==> src/rtl/mult_hilo_ctrl.sv <==
// Sequencer for the 32-cycle signed multiplier plus the architectural HI/LO pair.
// Handles MULT issue/capture, MTHI/MTLO writes and the MFHI/MFLO read port.
module mult_hilo_ctrl #(
    parameter int RUN_CYCLES = 34
) (
    input  logic        clk,
    input  logic        reset,
    input  logic        opStart,
    input  logic [31:0] opA,
    input  logic [31:0] opB,
    input  logic        mthiWr,
    input  logic        mtloWr,
    input  logic [31:0] wrData,
    input  logic        readSel,
    output logic [31:0] readData,
    output logic        busy,
    output logic        done,
    output logic        multErr,
    output logic        multInit,
    output logic [31:0] multA,
    output logic [31:0] multB,
    input  logic        multStop,
    input  logic [31:0] multHi,
    input  logic [31:0] multLo,
    output logic [31:0] hiReg,
    output logic [31:0] loReg
);

    localparam int CW = $clog2(RUN_CYCLES + 1);
    localparam logic [CW-1:0] LAST = CW'(RUN_CYCLES - 1);

    typedef enum logic [1:0] {
        IDLE,
        RUN,
        CAPTURE
    } state_t;

    state_t state, state_nxt;
    logic [CW-1:0] cnt;

    always_ff @(posedge clk) begin
        if (reset) begin
            state   <= IDLE;
            cnt     <= '0;
            multA   <= '0;
            multB   <= '0;
            hiReg   <= '0;
            loReg   <= '0;
            done    <= 1'b0;
            multErr <= 1'b0;
        end else begin
            state <= state_nxt;
            done  <= 1'b0;
            unique case (state)
                IDLE: begin
                    if (opStart) begin
                        multA <= opA;
                        multB <= opB;
                        cnt   <= '0;
                    end
                    if (mthiWr) hiReg <= wrData;
                    if (mtloWr) loReg <= wrData;
                end
                RUN: begin
                    cnt <= cnt + 1'b1;
                end
                CAPTURE: begin
                    hiReg <= multHi;
                    loReg <= multLo;
                    done  <= 1'b1;
                    // multStop should already be set; a miss is a stuck flag
                    if (!multStop) multErr <= 1'b1;
                end
                default: ;
            endcase
        end
    end

    always_comb begin
        state_nxt = state;
        busy      = 1'b0;
        multInit  = 1'b0;
        unique case (state)
            IDLE: begin
                if (opStart) state_nxt = RUN;
            end
            RUN: begin
                busy     = 1'b1;
                multInit = 1'b1;
                if (cnt == LAST) state_nxt = CAPTURE;
            end
            CAPTURE: begin
                // extra multInit cycle clears the multiplier's end flag
                busy      = 1'b1;
                multInit  = 1'b1;
                state_nxt = IDLE;
            end
            default: state_nxt = IDLE;
        endcase
    end

    assign readData = readSel ? hiReg : loReg;

endmodule

==> config.mk <==
export PLATFORM = asap7
export DESIGN_NAME = mult_hilo_ctrl
export DESIGN_NICKNAME = d
export VERILOG_FILES = /design/src/rtl/mult_hilo_ctrl.sv
export SDC_FILE = /design/constraint.sdc
export NUM_CORES = 1
export LEC_CHECK = 0
export CORE_MARGIN = 1.2
export CORE_UTILIZATION = 31
export CORNER = WC
export DETAILED_ROUTE_END_ITERATION = 8
export DONT_BUFFER_PORTS = 1
export PLACE_DENSITY = 0.58
export SKIP_LAST_GASP = 1
export SLEW_MARGIN = 20
export SYNTH_ARGS = -nofsm -noshare
export SYNTH_HDL_FRONTEND = slang
export SYNTH_SLANG_ARGS = --single-unit
==> constraint.sdc <==
# times in ps, capacitances in fF
create_clock -name clk -period 681 [get_ports clk]
set_input_delay 102.15 -clock clk [delete_from_list [all_inputs] [get_ports clk]]
set_output_delay 102.15 -clock clk [all_outputs]
set_load 2 [all_outputs]
==> impl_metrics.py, run 1 <==
metrics = {
    "timing": {
        "period_minus_slack_ps": 535.5,
        "worst_pin_slew_ps": 230.4,
        "fin_crit_sh_pct": 78.64,
        "fmax_mhz": 1867,
        "slew_viol_final": 0,
        "fin_skew_ps": 8.754,
        "grt_setup_unrepaired": "no",
        "finalHoldViolCount": 0,
        "setup_tns_ps": 0,
        "setup_viol": 0,
        "slew_headroom_pct": 28.00,
    },
    "critical_path": {
        "worstPathArrival_ps": 433,
        "critPathBufInv": 1,
        "start_kind": "flip-flop",
        "cpMostUsedCell": "NAND2x1",
        "cp_slowest_cell": "DFFHQNx1",
        "critPathRequiredTime_ps": 579,
        "critPathMaxFanout": 25,
        "critical-path-max-stage-delay_ps": 119,
        "cp_cell_sequence": "INVx3, NAND2x1, NAND2x1",
        "endpoint_kind": "output port",
        "cp_top_family": "flip-flops",
        "crit_type": "reg2out",
    },
    "route": {
        "m4_wirelength_um": 476,
        "vias_per_cell": 7.516,
        "highest_layer": "M6",
        "route.m3.wl_mm": 1.016,
        "wl_per_cell_um": 2.817,
        "postRouteAntennaNets": 0,
        "route.detailed.drc": 0,
        "wl_m2_um": 968,
        "vias": 7155,
        "drt_first_iter_violations": 152,
        "finalWirelength_mm": 2.682,
        "first_pass_iters": 4,
    },
    "pwr": {
        "p_per_area_mw_per_mm2": 4599,
        "combPwrFrac_pct": 15.6,
        "ir_drop_v": 0.001248,
        "seqPwrFrac_pct": 43.9,
        "p_sw_share_pct": 28.04,
        "leakagePower_nw": 1270,
        "clockPowerShare_pct": 40.5,
        "p_sw_w": 0.0001369,
        "internal_power_w": 0.0003499,
    },
    "grt": {
        "grt_pass1_vias": 6534,
        "grt_pass1_wl_mm": 3.862,
        "grt.overflow.total": 0,
        "grt_usage_pct": 6.867,
        "grt_max_degree": 73,
    },
    "synth": {
        "synth-async-reset-ratio_pct": 0,
        "synth_area_sq_um": 110.3,
        "synth_top_flop_cell": "DFFHQNx1",
        "syn_inst": 967,
        "ys_seq_area_share_pct": 36.47,
        "synthTopCellsByArea": "DFFHQNx1 (36%), OA211x2 (14%), BUFx2 (9.8%)",
        "synth_warnings": 1,
        "synth.distinct_cells": 24,
        "yosys-top-cells-count": "BUFx2 (148), DFFHQNx1 (138), INVx1 (136)",
        "synth_top_area_share_pct": 36.47,
        "synth_most_common_cell": "BUFx2",
        "syn-num-nets": 1134,
        "ys_ff_latch": 138,
        "yosys.area.top_type": "DFFHQNx1",
        "syn_area_per_cell_sq_um": 0.1141,
    },
    "die": {
        "io_pins": 331,
        "design.core.area_sq_um": 350.1,
        "std_cell_rows": 69,
        "die_height_um": 21.27,
        "dieWidth_um": 21.27,
        "initial_core_util_pct": 31.51,
        "die_area_sq_um": 452.2,
    },
    "finish": {
        "nNetsFinal": 968,
        "final_core_util_pct": 30.31,
        "drive_gt1_share_pct": 35.50,
        "syn2layout_area_growth_pct": -3.806,
        "diodes": 0,
    },
    "clock_tree": {
        "h-tree-depth": 4,
        "cts_resized": 0,
        "cts_setup_buffers": 0,
        "cts_tree": "done",
        "path_clk_slew_ps": 26,
        "cts_root_buffer": "BUFx4",
        "cts.sinks": 138,
        "cts_buffer_depth": 2,
        "numCtsBuffers": 17,
        "clock_latency_ps": 128,
    },
    "place": {
        "port_buffers": 0,
        "dp_hpwl_mm": 1.930,
        "gp_congestion": 0.5467,
    },
    "status": {
        "status": "finished clean",
    },
    "hold_path": {
        "min_path_type": "in2reg",
    },
    "flow_run": {
        "drv_cap": 0,
    },
}
layout by cell type (no fill, tap or decap), drive strengths merged:
cell,count
BUF,37
OA211,129
AND2,4
OR3,68
AO21,64
AOI21,3
AND5,1
OA21,39
AND4,2
DFFHQN,138
INV,145
NOR3,1
OR4,3
NAND2,37
CKINVDC,4
AND3,5
OR2,65
NOR2,68
NAND3,1
metal layers:
metal | track usage [%] | vias to the layer above
M5 | 3.608 | 4
M6 | 0 | 0
M1 | - | 2693
M4 | 5.988 | 187
M7 | 0 | -
M3 | 10.71 | 590
M2 | 14.18 | 3681
layout make-up:
class | count | area, sq um
tap | 138 | 4.024
fill | 1592 | 244.0
timing repair buffer | 16 | 1.954
clock inverter | 11 | 1.997
clock buffer | 21 | 4.243
multi-input combinational | 490 | 47.53
sequential | 138 | 40.27
inverter | 138 | 6.109
final timing paths:
check	endpoint	slack, ps	from	depth (start not counted)
worst min register to register	multErr$_SDFFE_PP0P_	101	multErr$_SDFFE_PP0P_	2
worst min-delay path	cnt[3]$_SDFFE_PP0P_	12	reset	2
worst max register to register	multB[30]$_SDFFE_PP0P_	202	state[1]$_SDFFE_PP0P_	3
worst max-delay path	busy	145	state[0]$_SDFFE_PP0P_	3
kinds of logic (layout without fill, tap and decap cells):
| family | count (synthesis) | after routing | synth area share (%) |
|---|---|---|---|
| AO/OA/AOI/OAI | 235 | 235 | 22.64 |
| AND/OR/NAND/NOR | 255 | 255 | 20.44 |
| flip-flops | 138 | 138 | 36.47 |
| buffers and inverters | 339 | 186 | 20.44 |
sequential cells by signal (all words and copies together), names as in the netlist:
register / count
multB: 32
loReg: 32
multA: 32
done: 1
multErr: 1
hiReg: 32
cnt: 6
state: 2
worst register-to-register path: stages (launching register included):
cell and delay, ps:
DFFHQNx3 143, AND3x1 148, BUFx5 105, OA211x2 60
stage by stage:
stage,hold slack (ps),setup slack [ps],cell area (sq um),cells,power [W]
after floorplan,95.06,250.4,110.3,967,0.0003089
after global placement,95.97,203.0,99.11,915,0.0002960
after detailed placement,96.35,198.9,99.11,915,0.0002962
after CTS,5.517,136.7,105.5,949,0.0004921
after global routing,5.490,117.3,106.1,952,0.0005032
final,11.70,145.5,106.1,952,0.0004880
power groups by stage:
stage | registers, W | logic [W] | clock network [W]
6_report | 0.000214 | 0.0000763 | 0.000198
5_1_grt | 0.000215 | 0.0000808 | 0.000208
4_1_cts | 0.000214 | 0.0000766 | 0.000201
3_5_place_dp | 0.000220 | 0.0000760 | 0
3_3_place_gp | 0.000220 | 0.0000759 | 0
2_1_floorplan | 0.000219 | 0.0000898 | 0
timing repair:
| item | CTS | global route |
|---|---|---|
| setup endpoints to repair | 0 | 0 |
| endpoints found under the hold margin | 6 | 4 |
| hold buffers | 2 | 1 |
Power figures use the tool's default switching activity.
==> run 2: changes to the inputs <==
==> constraint.sdc (replaced) <==
# times in ps, capacitances in fF
create_clock -name clk -period 540 [get_ports clk]
set_input_delay 81 -clock clk [delete_from_list [all_inputs] [get_ports clk]]
set_output_delay 81 -clock clk [all_outputs]
set_load 2 [all_outputs]
==> run 2 against run 1 <==
Sequential power grew 26%. Cell area is 10% higher. Clock skew shrank 0.089 ps. Critical path depth is the same. Die area is the same. Worst hold slack got worse by 0.18 ps. Power up 35%. Flip-flop and latch count unchanged. Clock power up 40%. Final cell count is 16% higher. Global-route usage hardly changed. Critical endpoint is now multInit.
==> impl_metrics.py, run 2 (same netlist as run 1, synthesis figures left out) <==
metrics = {
    "status": {
        "status": "finished clean",
    },
    "route": {
        "drt_first_iter_violations": 139,
        "highest_layer": "M5",
        "wl_m2_mm": 1.098,
        "wl_per_cell_um": 2.516,
        "finalWirelength_mm": 2.778,
        "m4_wirelength_um": 419,
        "vias": 7822,
        "vias_per_cell": 7.085,
        "route.m3.wl_mm": 1.074,
        "first_pass_iters": 4,
        "postRouteAntennaNets": 0,
        "route.detailed.drc": 0,
    },
    "critical_path": {
        "worstReg2RegStart": "state[1]$_SDFFE_PP0P_",
        "endpoint_kind": "output port",
        "start_kind": "flip-flop",
        "critPathRequiredTime_ps": 459,
        "r2r_slack_ps": 78,
        "worstPathArrival_ps": 409,
        "reg2reg_to": "loReg[26]$_SDFFE_PP0P_",
        "crit_type": "reg2out",
        "reg2reg_depth": 5,
        "critPathMaxFanout": 17,
    },
    "finish": {
        "diodes": 0,
        "instances_no_fill": 1104,
        "seqCellArea_sq_um": 40.27,
        "multiInputGateArea_sq_um": 47.53,
        "nNetsFinal": 1122,
        "num-fill-cells": 1589,
        "stdcell_area_sq_um": 117.1,
        "drive_gt1_share_pct": 45.65,
        "syn2layout_area_growth_pct": 6.132,
        "layout_common_cells": "BUFx2 (155), DFFHQNx1 (137), INVx1 (135), OA211x2 (129)",
        "final_common_cell": "BUFx2",
    },
    "timing": {
        "finalHoldViolCount": 0,
        "setup_viol": 0,
        "grt_setup_unrepaired": "no",
        "setup_tns_ps": 0,
        "worst_pin_slew_ps": 208.0,
        "fmax_mhz": 2040,
        "slew_viol_final": 0,
        "hold_ws_ps": 11.52,
        "period_minus_slack_ps": 490.3,
        "slew_headroom_pct": 35.01,
        "fin_skew_ps": 8.665,
        "fin_crit_sh_pct": 90.80,
    },
    "pwr": {
        "leakagePower_nw": 1473,
        "ir_drop_v": 0.001938,
        "p_per_area_mw_per_mm2": 5627,
    },
    "hold_path": {
        "hold_depth": 2,
        "min_path_type": "in2reg",
        "worstHoldStart": "opA[8]",
        "min_to": "multA[8]$_SDFFE_PP0P_",
    },
    "die": {
        "io_pins": 331,
        "die_area_sq_um": 452.2,
        "std_cell_rows": 69,
        "dieWidth_um": 21.27,
        "design.core.area_sq_um": 350.1,
        "initial_core_util_pct": 31.51,
        "die_height_um": 21.27,
    },
    "place": {
        "gp_congestion": 0.5463,
        "dp_hpwl_mm": 1.900,
        "port_buffers": 0,
        "place_area_sq_um": 99.33,
        "dp_cells": 918,
    },
    "flow_run": {
        "drv_cap": 0,
    },
    "grt": {
        "grt_pass1_wl_mm": 3.849,
        "grt_max_degree": 67,
        "grt_usage_pct": 6.867,
        "grt.overflow.total": 0,
        "grt_pass1_vias": 6463,
    },
    "clock_tree": {
        "h-tree-depth": 4,
        "cts_tree": "done",
        "numCtsBuffers": 17,
        "cts_buffer_depth": 2,
        "clock_latency_ps": 126,
        "path_clk_slew_ps": 23,
        "cts_root_buffer": "BUFx4",
        "cts.sinks": 138,
    },
}
run 2: cell types whose count changed in the layout (fill, tap and decap cells not counted), moves of 2 or more:
cell          previous run  this run
BUFx3                    3         6
BUFx10                  17        22
BUFx6f                   4         2
INVx5                    4         1
BUFx24                   1         3
INVx3                    3         5
BUFx2                    6       155
BUFx5                    1         5
CKINVDCx5p33             4         0
run 2: final cells by class:
| class | instances | share of cell area [%] |
|---|---|---|
| multi-input cells | 490 | 40.59 |
| well taps | 138 | 3.437 |
| clock inverters | 5 | 0.3736 |
| clock buffers | 25 | 4.794 |
| repair buffers | 170 | 11.19 |
| inverters | 138 | 5.217 |
| flip-flops and latches | 138 | 34.39 |
run 2: worst max-delay path by stage:
stage / startpoint / cells after the start / to
final: state[1]$_SDFFE_PP0P_ / 3 / multInit
after detailed placement: state[0]$_SDFFE_PP0P_ / 5 / hiReg[11]$_SDFFE_PP0P_
after floorplan: state[0]$_SDFFE_PP0P_ / 7 / multInit
after global placement: state[1]$_SDFFE_PP0P_ / 3 / multInit
after CTS: state[1]$_SDFFE_PP0P_ / 3 / multInit
after global routing: state[1]$_SDFFE_PP0P_ / 3 / multInit
run 2: per-layer routing:
layer	vias to the layer above	GRT usage, %
M1	2999	-
M2	4010	15.24
M3	648	10.28
M4	165	5.384
M5	0	3.617
M6	0	0
M7	-	0
run 2: worst max-delay path, stage by stage, from the launching register on:
cell and delay, ps:
DFFHQNx3 152, INVx2 40, NAND2x1 28, NAND2x1 61
run 2: through the flow:
step / worst slack, ps / power, W / utilization [%]
3_3_place_gp: 125.5 / 0.0003732 / 28.37
4_1_cts: 10.54 / 0.0006478 / 30.21
3_5_place_dp: 122.6 / 0.0003733 / 28.37
6_report: 49.70 / 0.0006588 / 33.45
5_1_grt: 23.49 / 0.0006792 / 33.45
2_1_floorplan: 130.6 / 0.0003892 / -
run 2: power by group:
group,internal [W],switching (W)
clock,0.000176,0.000101
sequential,0.000260,0.00000961
combinational,0.0000533,0.0000573
total,0.000490,0.000168
run 2: repair_timing:
action	4_1_cts	5_1_grt
gates resized for setup	0	0
endpoints found under the hold margin	7	108
setup buffers	0	1
hold buffers	6	148
endpoints found under the setup margin	2	2
==> run 3: changes to the inputs <==
==> constraint.sdc (replaced) <==
# times in ps, capacitances in fF
create_clock -name clk -period 540 [get_ports clk]
set_input_delay 108 -clock clk [delete_from_list [all_inputs] [get_ports clk]]
set_output_delay 108 -clock clk [all_outputs]
set_load 2 [all_outputs]
==> run 3 against run 2 <==
First-iteration DRC count is 20% lower. Via count down 9.8%. Die area did not move. Cell area is 9.9% lower. Maximum frequency barely moved. Worst hold slack better by 6.2 ps. Combinational power is 15% lower. Setup slack gained 0.36 ps. Sequential share of layout area up 3.8 points. Sequential power barely moved. Flip-flop and latch count unchanged. Critical path type unchanged. Global-route usage rose by 0.091 points.
==> impl_metrics.py, run 3 (same netlist as run 1, synthesis figures left out) <==
metrics = {
    "status": {
        "status": "finished clean",
    },
    "pwr": {
        "p_sw_share_pct": 26.44,
        "p_per_area_mw_per_mm2": 5999,
        "p_sw_w": 0.0001673,
        "internal_power_w": 0.0004644,
        "combPwrFrac_pct": 15.0,
        "seqPwrFrac_pct": 42.7,
        "leakagePower_nw": 1279,
        "power_w": 0.0006330,
        "ir_drop_v": 0.001884,
        "clockPowerShare_pct": 42.3,
    },
    "critical_path": {
        "crit_type": "reg2out",
        "cp_slowest_cell": "DFFHQNx1",
        "critPathRequiredTime_ps": 432,
        "endpoint_kind": "output port",
        "reg2reg_to": "loReg[20]$_SDFFE_PP0P_",
        "cp_top_family": "flip-flops",
        "r2r_slack_ps": 112,
        "worstPathArrival_ps": 382,
        "reg2reg_depth": 5,
        "cp_cell_sequence": "INVx3, NAND2x1, NAND2x1",
        "critical-path-max-stage-delay_ps": 119,
        "critPathBufInv": 1,
        "critPathMaxFanout": 8,
        "cp.depth": 3,
        "start_kind": "flip-flop",
        "worstReg2RegStart": "state[0]$_SDFFE_PP0P_",
        "cpMostUsedCell": "NAND2x1",
    },
    "die": {
        "design.core.area_sq_um": 350.1,
        "dieWidth_um": 21.27,
        "die_area_sq_um": 452.2,
        "std_cell_rows": 69,
        "initial_core_util_pct": 31.51,
        "die_height_um": 21.27,
        "io_pins": 331,
    },
    "timing": {
        "fin_skew_ps": 8.105,
        "fin_crit_sh_pct": 90.73,
        "worst_pin_slew_ps": 220.2,
        "setup_tns_ps": 0,
        "slew_viol_final": 0,
        "grt_setup_unrepaired": "no",
        "finalHoldViolCount": 0,
        "setup_ws_ps": 50.06,
        "fmax_mhz": 2041,
        "period_minus_slack_ps": 489.9,
        "slew_headroom_pct": 31.18,
        "setup_viol": 0,
    },
    "place": {
        "port_buffers": 0,
        "gp_congestion": 0.5434,
        "dp_cells": 918,
        "pre_cts_ws_ps": 123.2,
        "place_area_sq_um": 99.48,
        "dp_hpwl_mm": 1.925,
    },
    "hold_path": {
        "worstHoldStart": "reset",
        "min_to": "cnt[3]$_SDFFE_PP0P_",
        "hold_depth": 2,
        "min_path_type": "in2reg",
    },
    "grt": {
        "grt.overflow.total": 0,
        "grt_usage_pct": 6.957,
        "grt_max_degree": 67,
        "grt_pass1_vias": 6556,
        "grt_pass1_wl_mm": 3.885,
    },
    "flow_run": {
        "drv_cap": 0,
    },
    "finish": {
        "syn2layout_area_growth_pct": -4.362,
        "instances_no_fill": 952,
        "diodes": 0,
        "nNetsFinal": 968,
        "layout_common_cells": "DFFHQNx1 (137), INVx1 (135), OA211x2 (129), OR3x1 (68), NOR2x1 (68)",
        "stdcell_area_sq_um": 105.5,
        "final_common_cell": "DFFHQNx1",
        "drive_gt1_share_pct": 35.50,
    },
    "clock_tree": {
        "h-tree-depth": 4,
        "path_clk_slew_ps": 25,
        "cts_resized": 0,
        "cts_tree": "done",
        "holdBufCountCts": 2,
        "cts_setup_buffers": 0,
        "numCtsBuffers": 17,
        "cts.sinks": 138,
        "cts_root_buffer": "BUFx4",
        "clock_latency_ps": 127,
        "cts_buffer_depth": 2,
    },
    "route": {
        "first_pass_iters": 4,
        "finalWirelength_mm": 2.683,
        "route.detailed.drc": 0,
        "vias_per_cell": 7.413,
        "wl_per_cell_um": 2.818,
        "postRouteAntennaNets": 0,
        "drt_first_iter_violations": 111,
        "vias": 7057,
    },
}
-- run 3: cell count changes in the layout (fill, tap and decap cells not counted) --
cell	before	now
BUFx3	6	4
BUFx4f	1	0
BUFx5	5	4
BUFx2	155	6
INVx3	5	6
INVx6	1	4
BUFx10	22	17
BUFx6f	2	4
-- run 3: cell type report --
cell class,instances,area [sq um]
sequential,138,40.27
multi-input combinational,490,47.53
clock buffer,23,5.030
timing repair buffer,16,1.691
clock inverter,9,0.8602
inverter,138,6.109
fill,1602,244.6
tap,138,4.024
-- run 3: worst max-delay path by stage --
| stage | endpoint | start | slack [ps] |
|---|---|---|---|
| floorplan | multInit | state[0]$_SDFFE_PP0P_ | 104 |
| global placement | loReg[29]$_SDFFE_PP0P_ | state[0]$_SDFFE_PP0P_ | 128 |
| detailed placement | loReg[20]$_SDFFE_PP0P_ | state[0]$_SDFFE_PP0P_ | 123 |
| CTS | busy | state[0]$_SDFFE_PP0P_ | 45 |
| global route | busy | state[0]$_SDFFE_PP0P_ | 30 |
| finish | busy | state[0]$_SDFFE_PP0P_ | 50 |
-- run 3: per-stage QoR --
| stage | hold slack (ps) | utilization [%] |
|---|---|---|
| 2_1_floorplan | 95.06 | - |
| 3_3_place_gp | 99.03 | 28.42 |
| 3_5_place_dp | 99.08 | 28.42 |
| 4_1_cts | 10.83 | 30.14 |
| 5_1_grt | 6.918 | 30.14 |
| 6_report | 17.77 | 30.14 |
-- run 3: power by group through the flow --
| stage | clock network [W] | registers [W] | logic [W] |
|---|---|---|---|
| 3_5_place_dp | 0 | 0.000278 | 0.0000959 |
| 5_1_grt | 0.000282 | 0.000271 | 0.000101 |
| 3_3_place_gp | 0 | 0.000278 | 0.0000956 |
| 4_1_cts | 0.000273 | 0.000270 | 0.0000967 |
| 6_report | 0.000268 | 0.000270 | 0.0000952 |
| 2_1_floorplan | 0 | 0.000276 | 0.000113 |
-- run 3: per-layer routing --
metal  global-route usage (%)  wire [um]
M3                      10.42        960
M5                      3.829        234
M7                          0          0
M6                          0          0
M4                      5.529        450
M2                      15.23       1037
